File: config.mk
export PLATFORM = asap7
export DESIGN_NAME = givens_sequencer_flat
export DESIGN_NICKNAME = d
export VERILOG_FILES = /design/src/rtl/cordic_pkg.sv /design/src/rtl/givens_sequencer_if.sv /design/src/rtl/givens_dir_store.sv /design/src/rtl/givens_sequencer.sv /design/src/flat_wrapper.sv
export SDC_FILE = /design/constraint.sdc
export NUM_CORES = 1
export LEC_CHECK = 0
export ABC_AREA = 1
export BUFFER_PORTS_ARGS = -buffer_cell BUFx2_ASAP7_75t_R
export CAP_MARGIN = 20
export CORE_MARGIN = 0.75
export CORE_UTILIZATION = 52
export CORNER = TC
export CTS_CLUSTER_SIZE = 12
export DETAILED_ROUTE_END_ITERATION = 10
export PLACE_DENSITY = 0.88
export SYNTH_ARGS = -nofsm -noshare
export SYNTH_HDL_FRONTEND = slang
export SYNTH_SLANG_ARGS = --single-unit
File: constraint.sdc
# times in ps, capacitances in fF
create_clock -name clk -period 290 [get_ports clk]
set_input_delay 58 -clock clk [delete_from_list [all_inputs] [get_ports clk]]
set_output_delay 58 -clock clk [all_outputs]
set_load 3 [all_outputs]
File: src/rtl/cordic_pkg.sv
// Shared constants and controller state encoding for the Givens-rotation
// CORDIC sequencer and its direction-bit store.
package cordic_pkg;

  localparam int BITWIDTH   = 18;
  localparam int CORDIC_NUM = 14;
  localparam int CNT_W      = 4;

  localparam logic VECTOR = 1'b0;
  localparam logic ROTATE = 1'b1;

  typedef enum logic [2:0] {
    IDLE,
    LAUNCH,
    RUN,
    WAIT_FIN,
    OUT
  } seq_state_e;

endpackage

File: src/rtl/givens_sequencer_if.sv
// Upstream pair stream and downstream result stream of the Givens sequencer.
// The sequencer sits on the slave side; the producer/consumer on the master side.
interface givens_sequencer_if;
  import cordic_pkg::*;

  logic                  in_valid;
  logic                  in_ready;
  logic [BITWIDTH-1:0]   in_x;
  logic [BITWIDTH-1:0]   in_y;
  logic                  in_last;

  logic                  out_valid;
  logic                  out_ready;
  logic [BITWIDTH-1:0]   out_x;
  logic [BITWIDTH-1:0]   out_y;
  logic                  out_vec;
  logic                  out_last;
  logic [CORDIC_NUM-1:0] out_dir;

  modport master (
    output in_valid, in_x, in_y, in_last, out_ready,
    input  in_ready, out_valid, out_x, out_y, out_vec, out_last, out_dir
  );

  modport slave (
    input  in_valid, in_x, in_y, in_last, out_ready,
    output in_ready, out_valid, out_x, out_y, out_vec, out_last, out_dir
  );

endinterface

File: src/rtl/givens_dir_store.sv
// Per-job CORDIC direction bits: captured one per iteration on a vectoring run,
// replayed in the same iteration order on rotate runs.
module givens_dir_store #(
  parameter int CORDIC_NUM = cordic_pkg::CORDIC_NUM,
  parameter int CNT_W      = cordic_pkg::CNT_W
) (
  input  logic                  clk,
  input  logic                  rst_n,
  input  logic                  run_i,
  input  logic                  mode_i,
  input  logic [CNT_W-1:0]      idx_i,
  input  logic                  d_i,
  output logic [CORDIC_NUM-1:0] dir_o,
  output logic                  d_o
);
  import cordic_pkg::*;

  logic [CORDIC_NUM-1:0] dir_q;
  logic [CORDIC_NUM-1:0] dir_d;
  logic                  rd_bit;

  // Only vectoring runs may overwrite the stored bits; rotate runs just read them.
  always_comb begin
    dir_d  = dir_q;
    rd_bit = 1'b0;
    for (int i = 0; i < CORDIC_NUM; i++) begin
      if (idx_i == CNT_W'(i)) begin
        rd_bit = dir_q[i];
        if (run_i && (mode_i == VECTOR)) begin
          dir_d[i] = d_i;
        end
      end
    end
  end

  always_ff @(posedge clk or negedge rst_n) begin
    if (!rst_n) begin
      dir_q <= '0;
    end else begin
      dir_q <= dir_d;
    end
  end

  assign d_o   = run_i && (mode_i == ROTATE) && rd_bit;
  assign dir_o = dir_q;

endmodule

File: src/rtl/givens_sequencer.sv
// Sequences one shared CORDIC engine for Givens-rotation jobs: the first pair of
// a job vectors and records direction bits, later pairs rotate by replaying them.
module givens_sequencer #(
  parameter int BITWIDTH   = cordic_pkg::BITWIDTH,
  parameter int CORDIC_NUM = cordic_pkg::CORDIC_NUM,
  parameter int CNT_W      = cordic_pkg::CNT_W
) (
  input  logic                clk,
  input  logic                rst_n,
  givens_sequencer_if.slave   s_if,
  output logic                busy,
  output logic                cor_start_o,
  output logic                cor_mode_o,
  output logic [BITWIDTH-1:0] cor_x_o,
  output logic [BITWIDTH-1:0] cor_y_o,
  output logic                cor_d_o,
  input  logic [BITWIDTH-1:0] cor_x_i,
  input  logic [BITWIDTH-1:0] cor_y_i,
  input  logic                cor_d_i,
  input  logic                cor_finish_i
);
  import cordic_pkg::*;

  seq_state_e            state_q, state_d;
  logic [BITWIDTH-1:0]   x_q, x_d;
  logic [BITWIDTH-1:0]   y_q, y_d;
  logic                  last_q, last_d;
  logic                  mode_q, mode_d;
  logic                  job_open_q, job_open_d;
  logic [CNT_W-1:0]      cnt_q, cnt_d;
  logic [BITWIDTH-1:0]   out_x_q, out_x_d;
  logic [BITWIDTH-1:0]   out_y_q, out_y_d;
  logic                  out_vec_q, out_vec_d;
  logic                  out_last_q, out_last_d;
  logic                  run;
  logic [CORDIC_NUM-1:0] dir;

  always_ff @(posedge clk or negedge rst_n) begin
    if (!rst_n) begin
      state_q    <= IDLE;
      x_q        <= '0;
      y_q        <= '0;
      last_q     <= 1'b0;
      mode_q     <= VECTOR;
      job_open_q <= 1'b0;
      cnt_q      <= '0;
      out_x_q    <= '0;
      out_y_q    <= '0;
      out_vec_q  <= 1'b0;
      out_last_q <= 1'b0;
    end else begin
      state_q    <= state_d;
      x_q        <= x_d;
      y_q        <= y_d;
      last_q     <= last_d;
      mode_q     <= mode_d;
      job_open_q <= job_open_d;
      cnt_q      <= cnt_d;
      out_x_q    <= out_x_d;
      out_y_q    <= out_y_d;
      out_vec_q  <= out_vec_d;
      out_last_q <= out_last_d;
    end
  end

  // A job stays open from its vectoring pair until a pair flagged last is
  // handed downstream; while open, every new pair rotates.
  always_comb begin
    state_d    = state_q;
    x_d        = x_q;
    y_d        = y_q;
    last_d     = last_q;
    mode_d     = mode_q;
    job_open_d = job_open_q;
    cnt_d      = cnt_q;
    out_x_d    = out_x_q;
    out_y_d    = out_y_q;
    out_vec_d  = out_vec_q;
    out_last_d = out_last_q;

    case (state_q)
      IDLE: begin
        if (s_if.in_valid) begin
          x_d     = s_if.in_x;
          y_d     = s_if.in_y;
          last_d  = s_if.in_last;
          mode_d  = job_open_q ? ROTATE : VECTOR;
          state_d = LAUNCH;
        end
      end
      LAUNCH: begin
        cnt_d   = '0;
        state_d = RUN;
      end
      RUN: begin
        if (cnt_q == CNT_W'(CORDIC_NUM - 1)) begin
          state_d = WAIT_FIN;
        end else begin
          cnt_d = cnt_q + CNT_W'(1);
        end
      end
      WAIT_FIN: begin
        if (cor_finish_i) begin
          out_x_d    = cor_x_i;
          out_y_d    = cor_y_i;
          out_vec_d  = (mode_q == VECTOR);
          out_last_d = last_q;
          state_d    = OUT;
        end
      end
      OUT: begin
        if (s_if.out_ready) begin
          job_open_d = !out_last_q;
          state_d    = IDLE;
        end
      end
      default: begin
        state_d = IDLE;
      end
    endcase
  end

  assign run = (state_q == RUN);

  givens_dir_store #(
    .CORDIC_NUM (CORDIC_NUM),
    .CNT_W      (CNT_W)
  ) u_dir_store (
    .clk    (clk),
    .rst_n  (rst_n),
    .run_i  (run),
    .mode_i (mode_q),
    .idx_i  (cnt_q),
    .d_i    (cor_d_i),
    .dir_o  (dir),
    .d_o    (cor_d_o)
  );

  assign s_if.in_ready  = (state_q == IDLE);
  assign s_if.out_valid = (state_q == OUT);
  assign s_if.out_x     = out_x_q;
  assign s_if.out_y     = out_y_q;
  assign s_if.out_vec   = out_vec_q;
  assign s_if.out_last  = out_last_q;
  assign s_if.out_dir   = dir;

  assign busy        = (state_q != IDLE);
  assign cor_start_o = (state_q == LAUNCH);
  assign cor_mode_o  = mode_q;
  assign cor_x_o     = x_q;
  assign cor_y_o     = y_q;

endmodule

File: src/flat_wrapper.sv
// flat-port wrapper written by rule: the top's interface ports become plain ports
module givens_sequencer_flat import cordic_pkg::*;
#(
  parameter int BITWIDTH   = cordic_pkg::BITWIDTH,
  parameter int CORDIC_NUM = cordic_pkg::CORDIC_NUM,
  parameter int CNT_W      = cordic_pkg::CNT_W
)
  (clk, rst_n, busy, cor_start_o, cor_mode_o, cor_x_o, cor_y_o, cor_d_o, cor_x_i, cor_y_i, cor_d_i, cor_finish_i, s_if_in_valid, s_if_in_x, s_if_in_y, s_if_in_last, s_if_out_ready, s_if_in_ready, s_if_out_valid, s_if_out_x, s_if_out_y, s_if_out_vec, s_if_out_last, s_if_out_dir);
  givens_sequencer_if s_if_i ();
  input  logic clk;
  input  logic rst_n;
  output logic busy;
  output logic cor_start_o;
  output logic cor_mode_o;
  output logic [BITWIDTH-1:0] cor_x_o;
  output logic [BITWIDTH-1:0] cor_y_o;
  output logic cor_d_o;
  input  logic [BITWIDTH-1:0] cor_x_i;
  input  logic [BITWIDTH-1:0] cor_y_i;
  input  logic cor_d_i;
  input  logic cor_finish_i;
  input wire logic [$bits(s_if_i.in_valid)-1:0] s_if_in_valid;
  input wire logic [$bits(s_if_i.in_x)-1:0] s_if_in_x;
  input wire logic [$bits(s_if_i.in_y)-1:0] s_if_in_y;
  input wire logic [$bits(s_if_i.in_last)-1:0] s_if_in_last;
  input wire logic [$bits(s_if_i.out_ready)-1:0] s_if_out_ready;
  output wire logic [$bits(s_if_i.in_ready)-1:0] s_if_in_ready;
  output wire logic [$bits(s_if_i.out_valid)-1:0] s_if_out_valid;
  output wire logic [$bits(s_if_i.out_x)-1:0] s_if_out_x;
  output wire logic [$bits(s_if_i.out_y)-1:0] s_if_out_y;
  output wire logic [$bits(s_if_i.out_vec)-1:0] s_if_out_vec;
  output wire logic [$bits(s_if_i.out_last)-1:0] s_if_out_last;
  output wire logic [$bits(s_if_i.out_dir)-1:0] s_if_out_dir;
  assign s_if_i.in_valid = s_if_in_valid;
  assign s_if_i.in_x = s_if_in_x;
  assign s_if_i.in_y = s_if_in_y;
  assign s_if_i.in_last = s_if_in_last;
  assign s_if_i.out_ready = s_if_out_ready;
  assign s_if_in_ready = s_if_i.in_ready;
  assign s_if_out_valid = s_if_i.out_valid;
  assign s_if_out_x = s_if_i.out_x;
  assign s_if_out_y = s_if_i.out_y;
  assign s_if_out_vec = s_if_i.out_vec;
  assign s_if_out_last = s_if_i.out_last;
  assign s_if_out_dir = s_if_i.out_dir;
  givens_sequencer #(.BITWIDTH(BITWIDTH), .CORDIC_NUM(CORDIC_NUM), .CNT_W(CNT_W)) u_core (.clk(clk), .rst_n(rst_n), .s_if(s_if_i), .busy(busy), .cor_start_o(cor_start_o), .cor_mode_o(cor_mode_o), .cor_x_o(cor_x_o), .cor_y_o(cor_y_o), .cor_d_o(cor_d_o), .cor_x_i(cor_x_i), .cor_y_i(cor_y_i), .cor_d_i(cor_d_i), .cor_finish_i(cor_finish_i));
endmodule
* After elaboration in Yosys (flattened, before gate mapping)
Cells that the tools add are included.
** Operators by class
- Add/subtract/negate cells :: 1
- Equal/unequal tests :: 22
- Muxes and demuxes :: 22
- Bitwise logic cells :: 1
- Reduce and logical (&&, ||, !) cells :: 27
** Operators by type and width (count)
- $reduce_and A2 Y1 :: 18
- $eq A4 B4 Y1 const B :: 6
- $eq A4 B3 Y1 const B :: 4
- $mux W1 :: 15
- $pmux W3 S5 :: 1
- $mux W3 :: 4
- $eq A4 B2 Y1 const B :: 2
- $ne A2 B2 Y1 const B :: 4
- $pmux W4 S2 :: 1
- $eq A3 B2 Y1 const B :: 2
- $add A4 B1 Y4 const B :: 1
- $eq A4 B1 Y1 const B :: 1
- $logic_not A4 Y1 :: 1
- $mux W4 :: 1
- $reduce_and A4 Y1 :: 1
- $eq A3 B1 Y1 const B :: 1
- $eq A3 B3 Y1 const B :: 1
- $logic_and A1 B1 Y1 :: 3
- $logic_not A3 Y1 :: 1
- $reduce_bool A3 Y1 :: 1
- $ne A2 B1 Y1 const B :: 1
- $reduce_bool A2 Y1 :: 1
- $logic_not A1 Y1 :: 1
- $not A1 Y1 :: 1
** Storage, ports and cells
- Flip-flop bits (word level) :: 98
- Bits of input ports :: 79
- Output and inout bits :: 94
- Logic and storage cells :: 98

* Longest topological paths before layout
Gate-level depths: netlist of run 1.
- Word-level depth :: 16
- Mapped depth :: 9
- Depth with buffers taken out :: 8

* Modules after synthesis
Synthesis of run 1 repeated with hierarchy kept, for this count alone.
** Unflattened totals
- Cells, all modules :: 503
- Area, all modules :: 71.602 µm²
** Modules (own cells, without submodules)
- givens_sequencer :: times used 1, cells an instance 383, area each 56.702 µm², sequential area each 31.843 µm²
- givens_dir_store :: times used 1, cells an instance 120, area each 14.901 µm², sequential area each 5.307 µm²

* Least setup slack after synthesis of run 1
Ideal clock, no wire load.
- Path kind :: reg2out
- From :: register u_core.cnt_q[2]
- To :: output port cor_d_o
- Arrival time :: 220.9 ps
- Data required time :: 232.0 ps
- Setup slack :: 11.1 ps
- Stages on the path, launching flop included :: 9
- Buffers on the path :: 0
- Path through :: DFFASRHQNx1 INVx2 NOR2x1 NAND2x1 OAI21x1 NOR2x1 NAND3x1 AOI21x1 AOI21x1
** Between the ends
- Longest elaborated chain between the ends :: 16
- Elaborated cells on any way between the ends :: 29
- Classes of those cells :: eq/ne: 13; mux: 14; reduce/logical: 2
** RTL lines
- start: declaration :: RTL line givens_sequencer.sv:30 : logic [CNT_W-1:0] cnt_q, cnt_d;
- start signal: assignment :: RTL line givens_sequencer.sv:58 : cnt_q <= cnt_d;
- $logic_not A4 Y1 :: RTL line givens_dir_store.sv:27 : if (idx_i == CNT_W'(i)) begin
- $mux W1 (13 in a row) :: RTL line givens_dir_store.sv:27
- $mux W1 * :: RTL line givens_dir_store.sv:27
- $logic_and A1 B1 Y1 * :: RTL line givens_dir_store.sv:44 : assign d_o = run_i && (mode_i == ROTATE) && rd_bit;
- end: declaration :: RTL line flat_wrapper.sv:17 : output logic cor_d_o;
Mark *: on every way between the ends. The rest lies on a longest branch, timed or not.

* Worst setup path in the final report of run 1
Same ends and word-level chain as after synthesis.

==> flow_metrics.tcl, run 1 <==
set metrics [dict create \
    endpoint "cor_d_o" \
    violations "negative setup slack" \
    netSwitchingPower_uw 834 \
    p_sw_share_pct 40.2 \
    fill_cells 623 \
    cts-buffers-inserted 9 \
    combPwrFrac_pct 54.0 \
    r2r-end "u_core.cor_x_o[11]$_DFFE_PN0P_" \
    netlist_area_sq_um 69.4 \
    crit_required_ps 232 \
    cts_tree "done" \
    cts.sinks 98 \
    end_kind "output port" \
    r2r_slack_ps 16 \
    synth_top_area_share_pct 53.6 \
    ys_seq_area_share_pct 53.6 \
    drt_iter0_drc 101 \
    cts-root-buf "BUFx4" \
    vias 5503 \
    crit_arrival_ps 302 \
    firstDrtPassIters 3 \
    final_core_util_pct 70.8 \
    track_usage_pct 11.4 \
    yosysTopAreaCell "DFFASRHQNx1" \
    crit_path_start "u_core.cnt_q[2]$_DFFE_PN0P_" \
    overflow 0 \
    drt-vias-per-instance 6.32 \
    fin_crit_ps 360 \
    p_int_uw 1240 \
    hold_slack_ps 4.73 \
    r2r-start "u_core.state_q[0]$_DFFE_PN0P_" \
    rows 42 \
    die_w_microns 13.0 \
    finalHoldViolations 0 \
    final_nets 861 \
    totalWireLength_mm 1.55 \
    drc 0 \
    finalCritPeriodShare_pct 124 \
    path_cells "BUFx3, NAND2x2, BUFx6f, NOR3x1, NOR3x1, NAND3x1, AOI21x1, AOI21x1, BUFx3" \
    finClkSkew_ps 3.98 \
    max_stage_delay_ps 75 \
    coreArea_sq_um 130 \
    grt_max_degree 44 \
    synth-seq-cells 98 \
    ys_top_cells_by_area "DFFASRHQNx1 54%, AND3x1 10%, AO21x1 9.7%" \
    outcome "finished, violations left" \
    drv_slew 0 \
    gp_congestion 0.585 \
    final.setup.worst_slack_ps -69.8 \
    cts.htree.levels 3 \
    p_leak_uw 0.0663 \
    rsz0062_at_grt "yes" \
    power_density_mw_per_mm2 22500 \
    cts_max_path_buffers 2 \
    setup_tns_ps -69.8 \
    hold_path_class "in2async" \
    path_clk_slew_ps 28 \
    worst_slew_pin_slew_ps 152 \
    p_seq_share_pct 33.0 \
    ctsHoldBuffers 0 \
    dieHeight_microns 13.0 \
    grt_pass1_wl_mm 2.44 \
    initial_utilization_pct 53.2 \
    ir_drop_v 0.00794 \
    antenna_cells 0 \
    clk_latency_ps 66 \
    syn_area_per_cell_sq_um 0.140 \
    r2r_cells 7 \
    critPathSlowestCell "DFFASRHQNx1" \
    post_drt_wl_per_cell_microns 1.78 \
    syn_inst 497 \
    crit_type "reg2out" \
    fmax_ghz 2.78 \
    ys_warn_count 1 \
    pwr-share-clk_pct 13.0 \
    setup_violations 1 \
    grt_pass1_vias 5245 \
    area_delta_synth_final_pct 33.1 \
    pre_cts_slack_ps -12.6 \
    pin_count 173 \
    crit_fanout 4 \
    dp_hpwl_mm 1.16 \
    portBuffers 172 \
    drive_gt1_share_pct 35.2 \
    die_area_sq_um 170 \
    drv_cap 0 \
    slew-limit-headroom_pct 52.5 \
    cp-start-kind "flip-flop" \
    ant_nets 0 \
    synth_cell_types 31 \
]
routing by layer:
layer,up-vias,wire length [microns],global-route usage (%)
M1,2044,-,-
M2,2889,510,24.9
M3,477,748,22.1
M4,93,219,4.96
M5,0,73,4.57
M6,0,0,0
M7,-,0,0
state kept, by name (all words and copies together), names as in the netlist:
signal / flops
u_core.cnt_q: 4
u_core.cor_mode_o: 1
u_core.cor_x_o: 18
u_core.cor_y_o: 18
u_core.job_open_q: 1
u_core.last_q: 1
u_core.s_if.out_last: 1
u_core.s_if.out_vec: 1
u_core.s_if.out_x: 18
u_core.s_if.out_y: 18
u_core.state_q: 3
u_core.u_dir_store.dir_o: 14
logic make-up after synthesis:
family                    share of synthesized area [%]
and+or+nand+nor                                    21.6
buffers and inverters                              10.6
AOI/OAI and AO/OA                                  14.0
DFF                                                53.6
xor gates and xnor gates                          0.231
other                                            0.0631
power groups by stage:
stage          Sequential [uW]  Combinational, uW  Clock (uW)
2_1_floorplan              692                773           0
3_3_place_gp               703               1020           0
3_5_place_dp               707               1030           0
4_1_cts                    689               1080         272
5_1_grt                    693               1170         285
6_report                   684               1120         270
how the worst min path moves through the flow:
stage	start	to	slack (ps)
2_1_floorplan	rst_n	u_core.cnt_q[0]$_DFFE_PN0P_	37
3_3_place_gp	u_core.s_if.out_last$_DFFE_PN0P_	u_core.job_open_q$_DFFE_PN0P_	69
3_5_place_dp	u_core.s_if.out_last$_DFFE_PN0P_	u_core.job_open_q$_DFFE_PN0P_	69
4_1_cts	rst_n	u_core.s_if.out_y[5]$_DFFE_PN0P_	8
5_1_grt	s_if_in_last	u_core.last_q$_DFFE_PN0P_	5
6_report	rst_n	u_core.s_if.out_y[8]$_DFFE_PN0P_	5
through the flow:
stage,instances,total power (uW),instance area [sq um]
floorplan,594,1470,73.6
global placement,839,1720,87.8
detailed placement,839,1740,87.8
CTS,865,2040,91.2
global route,871,2140,92.3
finish,871,2070,92.3
Yosys cell counts, drive strengths merged:
master,n
AND4,2
DFFASRHQN,98
AO22,2
AND2,9
OAI22,1
NOR2,33
XOR2,1
OAI21,1
NOR3,4
INV,106
OR4,2
NAND2,15
AND3,81
OA21,1
OR3,10
BUF,28
AOI21,3
TIEHI,1
AO21,96
NAND3,3
cells in the final DEF, fill, tap and decap left out:
cell type	n
AND2x2	6
AND2x4	3
AND3x1	78
AND3x2	1
AND3x4	2
AND4x1	2
AO21x1	77
AO21x2	19
AO22x2	2
AOI21x1	3
BUFx10	4
BUFx2	166
BUFx3	29
BUFx4	9
BUFx6f	10
BUFx8	2
DFFASRHQNx1	98
INVx1	94
INVx2	10
INVx4	1
INVx5	2
NAND2x1	11
NAND2x2	4
NAND3x1	3
NOR2x1	28
NOR2x2	5
NOR3x1	4
OA21x2	1
OAI21x1	1
OAI22x1	1
OR3x1	10
OR4x1	2
TIEHIx1	98
XOR2x2	1
critical path: cells and delay by family (launching register included):
family,cells,cell delay [ps]
flops,1,75
buf+inv,3,73
simple gates,4,62
compound gates,2,24
layout make-up:
cell class	count	area, sq um	share of cell area, %
clock inverter	1	0.102	0.111
multi-input combinational	264	25.3	27.4
clock buffer	15	2.08	2.26
inverter	106	4.88	5.29
timing repair buffer	205	16.1	17.4
tie	98	4.29	4.64
tap	84	2.45	2.65
sequential	98	37.1	40.2
what timing repair did:
item / in CTS / in global routing
setup buffers: 10 / 7
hold endpoints to repair: 0 / 0
gates resized for setup: 8 / 13
cloned: 0 / 0
endpoints found under the setup margin: 4 / 5
pin swaps: 3 / 3
No activity file was read; power rests on OpenSTA's default activity.
==> run 2, diff against run 1 <==
--- a/config.mk
+++ b/config.mk
@@ -10,9 +10,9 @@
 export CAP_MARGIN = 20
 export CORE_MARGIN = 0.75
-export CORE_UTILIZATION = 52
+export CORE_UTILIZATION = 47
 export CORNER = TC
 export CTS_CLUSTER_SIZE = 12
 export DETAILED_ROUTE_END_ITERATION = 10
-export PLACE_DENSITY = 0.88
+export PLACE_DENSITY = 0.85
 export SYNTH_ARGS = -nofsm -noshare
 export SYNTH_HDL_FRONTEND = slang
==> constraint.sdc (replaced) <==
# times in ps, capacitances in fF
create_clock -name clk -period 305 [get_ports clk]
set_input_delay 61 -clock clk [delete_from_list [all_inputs] [get_ports clk]]
set_output_delay 61 -clock clk [all_outputs]
set_load 5 [all_outputs]
==> run 2 against run 1 <==
Compared with the run above:
- the flow still finishes with violations (negative setup slack)
- count of clock-buffer cells in the layout fell by 2
- largest cell class unchanged
- worst setup slack better by 6.7 ps
- critical path type unchanged
- sequential cell count did not move
- cell area fell by 2.0%
- global-route usage is 1.2 points lower
- wire length shrank 2.0%
- non-clock buffer count down 11
- register-to-register slack about the same
- combinational power about the same
- worst hold slack got worse by 1.3 ps
==> flow_metrics.tcl, run 2 (synthesized netlist as in run 1, its figures left out) <==
set metrics [dict create \
    final.setup.worst_slack_ps -63.2 \
    final_nets 850 \
    route.m3.wl_microns 713 \
    path_clk_slew_ps 27 \
    end_kind "output port" \
    drt-vias-per-instance 6.22 \
    outcome "finished, violations left" \
    finClkSkew_ps 3.60 \
    path_buf_inv 3 \
    crit_fanout 3 \
    netSwitchingPower_uw 904 \
    rsz0062_at_grt "yes" \
    pin_count 173 \
    cts_tree "done" \
    crit_arrival_ps 307 \
    p_leak_uw 0.0629 \
    p_sw_share_pct 45.0 \
    drt-m2-wl_microns 524 \
    crit_type "reg2out" \
    cts.sinks 98 \
    setup_violations 1 \
    worst_slew_pin_slew_ps 104 \
    finalHoldViolations 0 \
    cts.htree.levels 3 \
    max_stage_delay_ps 74 \
    drc 0 \
    post_drt_wl_per_cell_microns 1.76 \
    drt_iter0_drc 112 \
    totalWireLength_mm 1.52 \
    die_w_microns 13.6 \
    hold_path_class "in2async" \
    coreArea_sq_um 144 \
    hold_slack_ps 3.44 \
    m4_wirelength_microns 211 \
    vias 5374 \
    dp_hpwl_mm 1.16 \
    final_common_cell "BUFx2" \
    grt_pass1_wl_mm 2.40 \
    dieHeight_microns 13.6 \
    p_seq_share_pct 32.5 \
    violations "negative setup slack" \
    combPwrFrac_pct 57.0 \
    ant_nets 0 \
    pwr-share-clk_pct 10.5 \
    firstDrtPassIters 4 \
    grt_max_degree 46 \
    path_cells "BUFx3, NAND2x2, INVx3, NAND3x1, NAND2x1, NOR2x1, NAND3x1, AOI21x1, AOI21x1, BUFx3" \
    gp_congestion 0.553 \
    most-common-layout-cells "170 x BUFx2, 98 x DFFASRHQNx1, 98 x TIEHIx1" \
    crit_family "flip-flops" \
    cts-buffers-inserted 9 \
    cts-root-buf "BUFx4" \
    drv_cap 0 \
    p_int_uw 1100 \
    total_power_uw 2010 \
    overflow 0 \
    cts_max_path_buffers 2 \
    drive_gt1_share_pct 33.8 \
    die_area_sq_um 186 \
    fmax_ghz 2.72 \
    drv_slew 0 \
    finalCritPeriodShare_pct 121 \
    critPathSlowestCell "DFFASRHQNx1" \
    fin_crit_ps 368 \
    ir_drop_v 0.00454 \
    clk_latency_ps 65 \
    area_delta_synth_final_pct 30.4 \
    track_usage_pct 10.2 \
    crit_required_ps 244 \
    grt_pass1_vias 5254 \
    initial_utilization_pct 48.3 \
    portBuffers 172 \
    power_density_mw_per_mm2 22200 \
    rows 44 \
    slew-limit-headroom_pct 67.6 \
    antenna_cells 0 \
    cp-start-kind "flip-flop" \
]
run 2: changes by cell type in the layout (fill, tap and decap cells not counted), sizes merged:
| cell | before | now |
|---|---|---|
| INV | 107 | 109 |
| BUF | 220 | 207 |
run 2: layer usage:
layer / track usage (%) / share of wire [%] / vias to the layer above
M6: 0 / 0 / 0
M7: 0 / 0 / -
M5: 3.93 / 4.7 / 0
M2: 22.3 / 34 / 2837
M3: 19.8 / 47 / 426
M1: - / - / 2022
M4: 4.46 / 14 / 89
run 2: repair_timing:
| action | CTS | global route |
|---|---|---|
| setup buffers | 6 | 4 |
| hold buffers | 0 | 0 |
| resized for setup | 2 | 8 |
| setup endpoints to repair | 1 | 3 |
| pin swaps | 0 | 5 |
| gates cloned | 0 | 0 |
run 2: layout make-up:
type | count | area [sq um]
clock buffer | 13 | 1.44
clock inverter | 3 | 0.262
fill | 717 | 53.2
inverter | 106 | 4.86
multi-input combinational | 264 | 25.1
sequential | 98 | 37.1
tap | 88 | 2.57
tie | 98 | 4.29
timing repair buffer | 194 | 14.8
run 2: path summary, 6_finish.rpt:
| kind | from | endpoint | slack [ps] | cells after the start |
|---|---|---|---|---|
| min in group clk | s_if_in_last | u_core.last_q$_DFFE_PN0P_ | 15 | 2 |
| setup / recovery | u_core.cnt_q[2]$_DFFE_PN0P_ | cor_d_o | -63 | 10 |
| hold / removal | rst_n | u_core.s_if.out_last$_DFFE_PN0P_ | 3 | 1 |
| setup reg to reg | u_core.state_q[1]$_DFFE_PN0P_ | u_core.s_if.out_x[15]$_DFFE_PN0P_ | 16 | 6 |
| max in group asynchronous | rst_n | u_core.s_if.out_x[13]$_DFFE_PN0P_ | 205 | 2 |
| hold reg to reg | u_core.s_if.out_x[13]$_DFFE_PN0P_ | u_core.s_if.out_x[13]$_DFFE_PN0P_ | 69 | 2 |
run 2: metrics by stage:
| step | setup TNS (ps) | setup WS (ps) | instance area [sq um] | utilization (%) | instances |
|---|---|---|---|---|---|
| floorplan | 0 | 15.8 | 73.6 | - | 594 |
| global placement | -5.56 | -5.56 | 87.4 | 60.8 | 838 |
| detailed placement | -14.8 | -14.8 | 87.4 | 60.8 | 838 |
| CTS | -70.6 | -70.6 | 89.8 | 62.5 | 860 |
| global route | -86.5 | -77.9 | 90.5 | 63.0 | 864 |
| finish | -63.2 | -63.2 | 90.5 | 63.0 | 864 |
run 2: power groups by stage:
stage / clock network [uW] / registers, uW / logic, uW
after floorplan: 0 / 658 / 857
after global placement: 0 / 668 / 1080
after detailed placement: 0 / 673 / 1090
after CTS: 215 / 653 / 1120
after global routing: 227 / 660 / 1190
final: 212 / 652 / 1140
==> run 3, diff against run 2 <==
ABC_AREA = not set   (was 1)
SKIP_CTS_REPAIR_TIMING = 1   (was not set)
==> run 3 against run 2 <==
Compared with the run above:
- the run still ends with negative setup slack unresolved
- sequential power is 8.7% higher
- clock skew is 1.2 ps higher
- core utilization is 0.96 points higher
- worst hold slack worse by 2.0 ps
- die area hardly changed
- first-iteration DRC count is 19% higher
- total power is 9.1% higher
- fmax is 2.9% lower
- highest routed layer unchanged
==> flow_metrics.tcl, run 3 <==
set metrics [dict create \
    pre_cts_slack_ps -18.2 \
    cts.htree.levels 3 \
    synth_commonest_cells "98 x DFFASRHQNx1, 98 x INVx1, 90 x AO21x1, 45 x NOR2x1, 40 x AND2x2" \
    ys_top_cells_by_area "DFFASRHQNx1 54%, AO21x1 11%, INVx1 6.2%" \
    final_core_util_pct 63.9 \
    track_usage_pct 9.65 \
    cts_tree "done" \
    final_cells 872 \
    ys_seq_area_share_pct 53.6 \
    drive_gt1_share_pct 38.9 \
    yosysTopAreaCell "DFFASRHQNx1" \
    coreArea_sq_um 144 \
    ant_nets 0 \
    synth-compound-area-share_pct 15.8 \
    overflow 0 \
    hold_path_class "in2async" \
    p_leak_uw 0.0663 \
    path_clk_slew_ps 29 \
    end_kind "output port" \
    fill_cells 727 \
    setup_violations 1 \
    final.setup.worst_slack_ps -74.1 \
    most-common-layout-cells "167 x BUFx2, 98 x DFFASRHQNx1, 98 x TIEHIx1" \
    crit_fanout 3 \
    top_usage_layer "M2" \
    violations "negative setup slack" \
    gr-usage-m3_pct 18.8 \
    grt_max_degree 61 \
    vias 5268 \
    finalHoldViolations 0 \
    crit_arrival_ps 318 \
    crit_type "reg2out" \
    synth_fa_ha_area_share_pct 0 \
    synth_top_area_share_pct 53.6 \
    portBuffers 172 \
    firstDrtPassIters 3 \
    gp_congestion 0.553 \
    clk_latency_ps 67 \
    cts.sinks 98 \
    multi_input_area_sq_um 24.7 \
    slew-limit-headroom_pct 59.5 \
    ys.flop_type "DFFASRHQNx1" \
    grt_use_m4_pct 3.76 \
    register_area_sq_um 37.1 \
    cts_max_path_buffers 2 \
    synthSimpleGateAreaFrac_pct 19.4 \
    power_density_mw_per_mm2 23900 \
    ys_async_sr_fraction_pct 100 \
    drt_iter0_drc 133 \
    final_nets 859 \
    dp_cells 845 \
    synth_xor_area_share_pct 0 \
    drv_slew 0 \
    drv_cap 0 \
    fmax_ghz 2.64 \
    initial_utilization_pct 48.2 \
    rsz0062_at_grt "yes" \
    syn_area_per_cell_sq_um 0.141 \
    synth-seq-cells 98 \
    post_drt_wl_per_cell_microns 1.67 \
    die_area_sq_um 186 \
    drt-vias-per-instance 6.04 \
    antenna_cells 0 \
    totalWireLength_mm 1.45 \
    syn_inst 492 \
    synth_comb_area_leader "simple AND/OR/NAND/NOR gates" \
    ys_warn_count 1 \
    worst_slew_pin_slew_ps 130 \
    pin_count 173 \
    dieHeight_microns 13.6 \
    netlist_area_sq_um 69.3 \
    final_common_cell "BUFx2" \
    crit_required_ps 244 \
    grt_pass1_vias 5222 \
    cp-start-kind "flip-flop" \
    drc 0 \
    cts-buffers-inserted 9 \
    finClkSkew_ps 4.82 \
    area_delta_synth_final_pct 32.5 \
    die_w_microns 13.6 \
    finalCritPeriodShare_pct 124 \
    outcome "finished, violations left" \
    cts-root-buf "BUFx4" \
    dp_hpwl_mm 1.11 \
    grt_pass1_wl_mm 2.29 \
    ir_drop_v 0.00535 \
    m2_usage_pct 20.7 \
    synth_cell_types 35 \
    fin_crit_ps 379 \
    rows 44 \
]
## run 3: layout make-up
cell class              instances  share of cell area, %
inverters                     100                   4.84
clock inverters                 2                  0.222
multi-input cells             262                   26.9
tie cells                      98                   4.67
repair buffers                211                   18.3
clock buffers                  13                   1.83
well taps                      88                   2.79
flip-flops and latches         98                   40.4
## run 3: kinds of logic after synthesis
logic type,after synthesis
flip-flops,98
AND/OR/NAND/NOR,145
AO/OA/AOI/OAI,117
buffers and inverters,131
other,1
## run 3: through the flow
stage | hold slack, ps | power (uW) | cell area (sq um) | setup TNS, ps
global route | 0.346 | 2260 | 91.9 | -86.2
finish | 1.41 | 2190 | 91.9 | -74.1
floorplan | 39.8 | 1630 | 73.6 | 0
CTS | 4.94 | 2140 | 90.1 | -129
detailed placement | 61.1 | 1920 | 88.2 | -18.2
global placement | 60.3 | 1900 | 88.2 | -14.7
## run 3: power by group
part / internal [uW] / total, uW / switching, uW
clock: 107 / 232 / 126
sequential: 609 / 709 / 100
combinational: 525 / 1250 / 724
total: 1240 / 2190 / 950
## run 3: metal layers
metal  up-vias  wire length, microns  part of all wire [%]
M7           -                     0                     0
M6           0                     0                     0
M5           0                    92                   6.3
M4         110                   173                    12
M3         400                   691                    48
M2        2763                   496                    34
M1        1995                     -                     -
## run 3: worst paths after layout
path                                          startpoint  slack (ps)                                      end  cells after the start
setup reg to reg           u_core.state_q[0]$_DFFE_PN0P_          27        u_core.s_if.out_y[11]$_DFFE_PN0P_                      7
hold reg to reg            u_core.job_open_q$_DFFE_PN0P_          59            u_core.job_open_q$_DFFE_PN0P_                      1
min in group clk                            s_if_in_y[7]          10            u_core.cor_y_o[7]$_DFFE_PN0P_                      2
setup / recovery             u_core.cnt_q[1]$_DFFE_PN0P_         -74                                  cor_d_o                      8
hold / removal                                     rst_n           1         u_core.s_if.out_y[4]$_DFFE_PN0P_                      1
max in group asynchronous                          rst_n         180  u_core.u_dir_store.dir_o[3]$_DFFE_PN0P_                      2
## run 3: critical path, cell delays in order (launching register included)
cell         delay, ps
DFFASRHQNx1         64
BUFx3               22
BUFx3               17
INVx2                9
AND2x6              24
AO32x1              31
OA21x2              24
AO32x2              38
BUFx6f              21
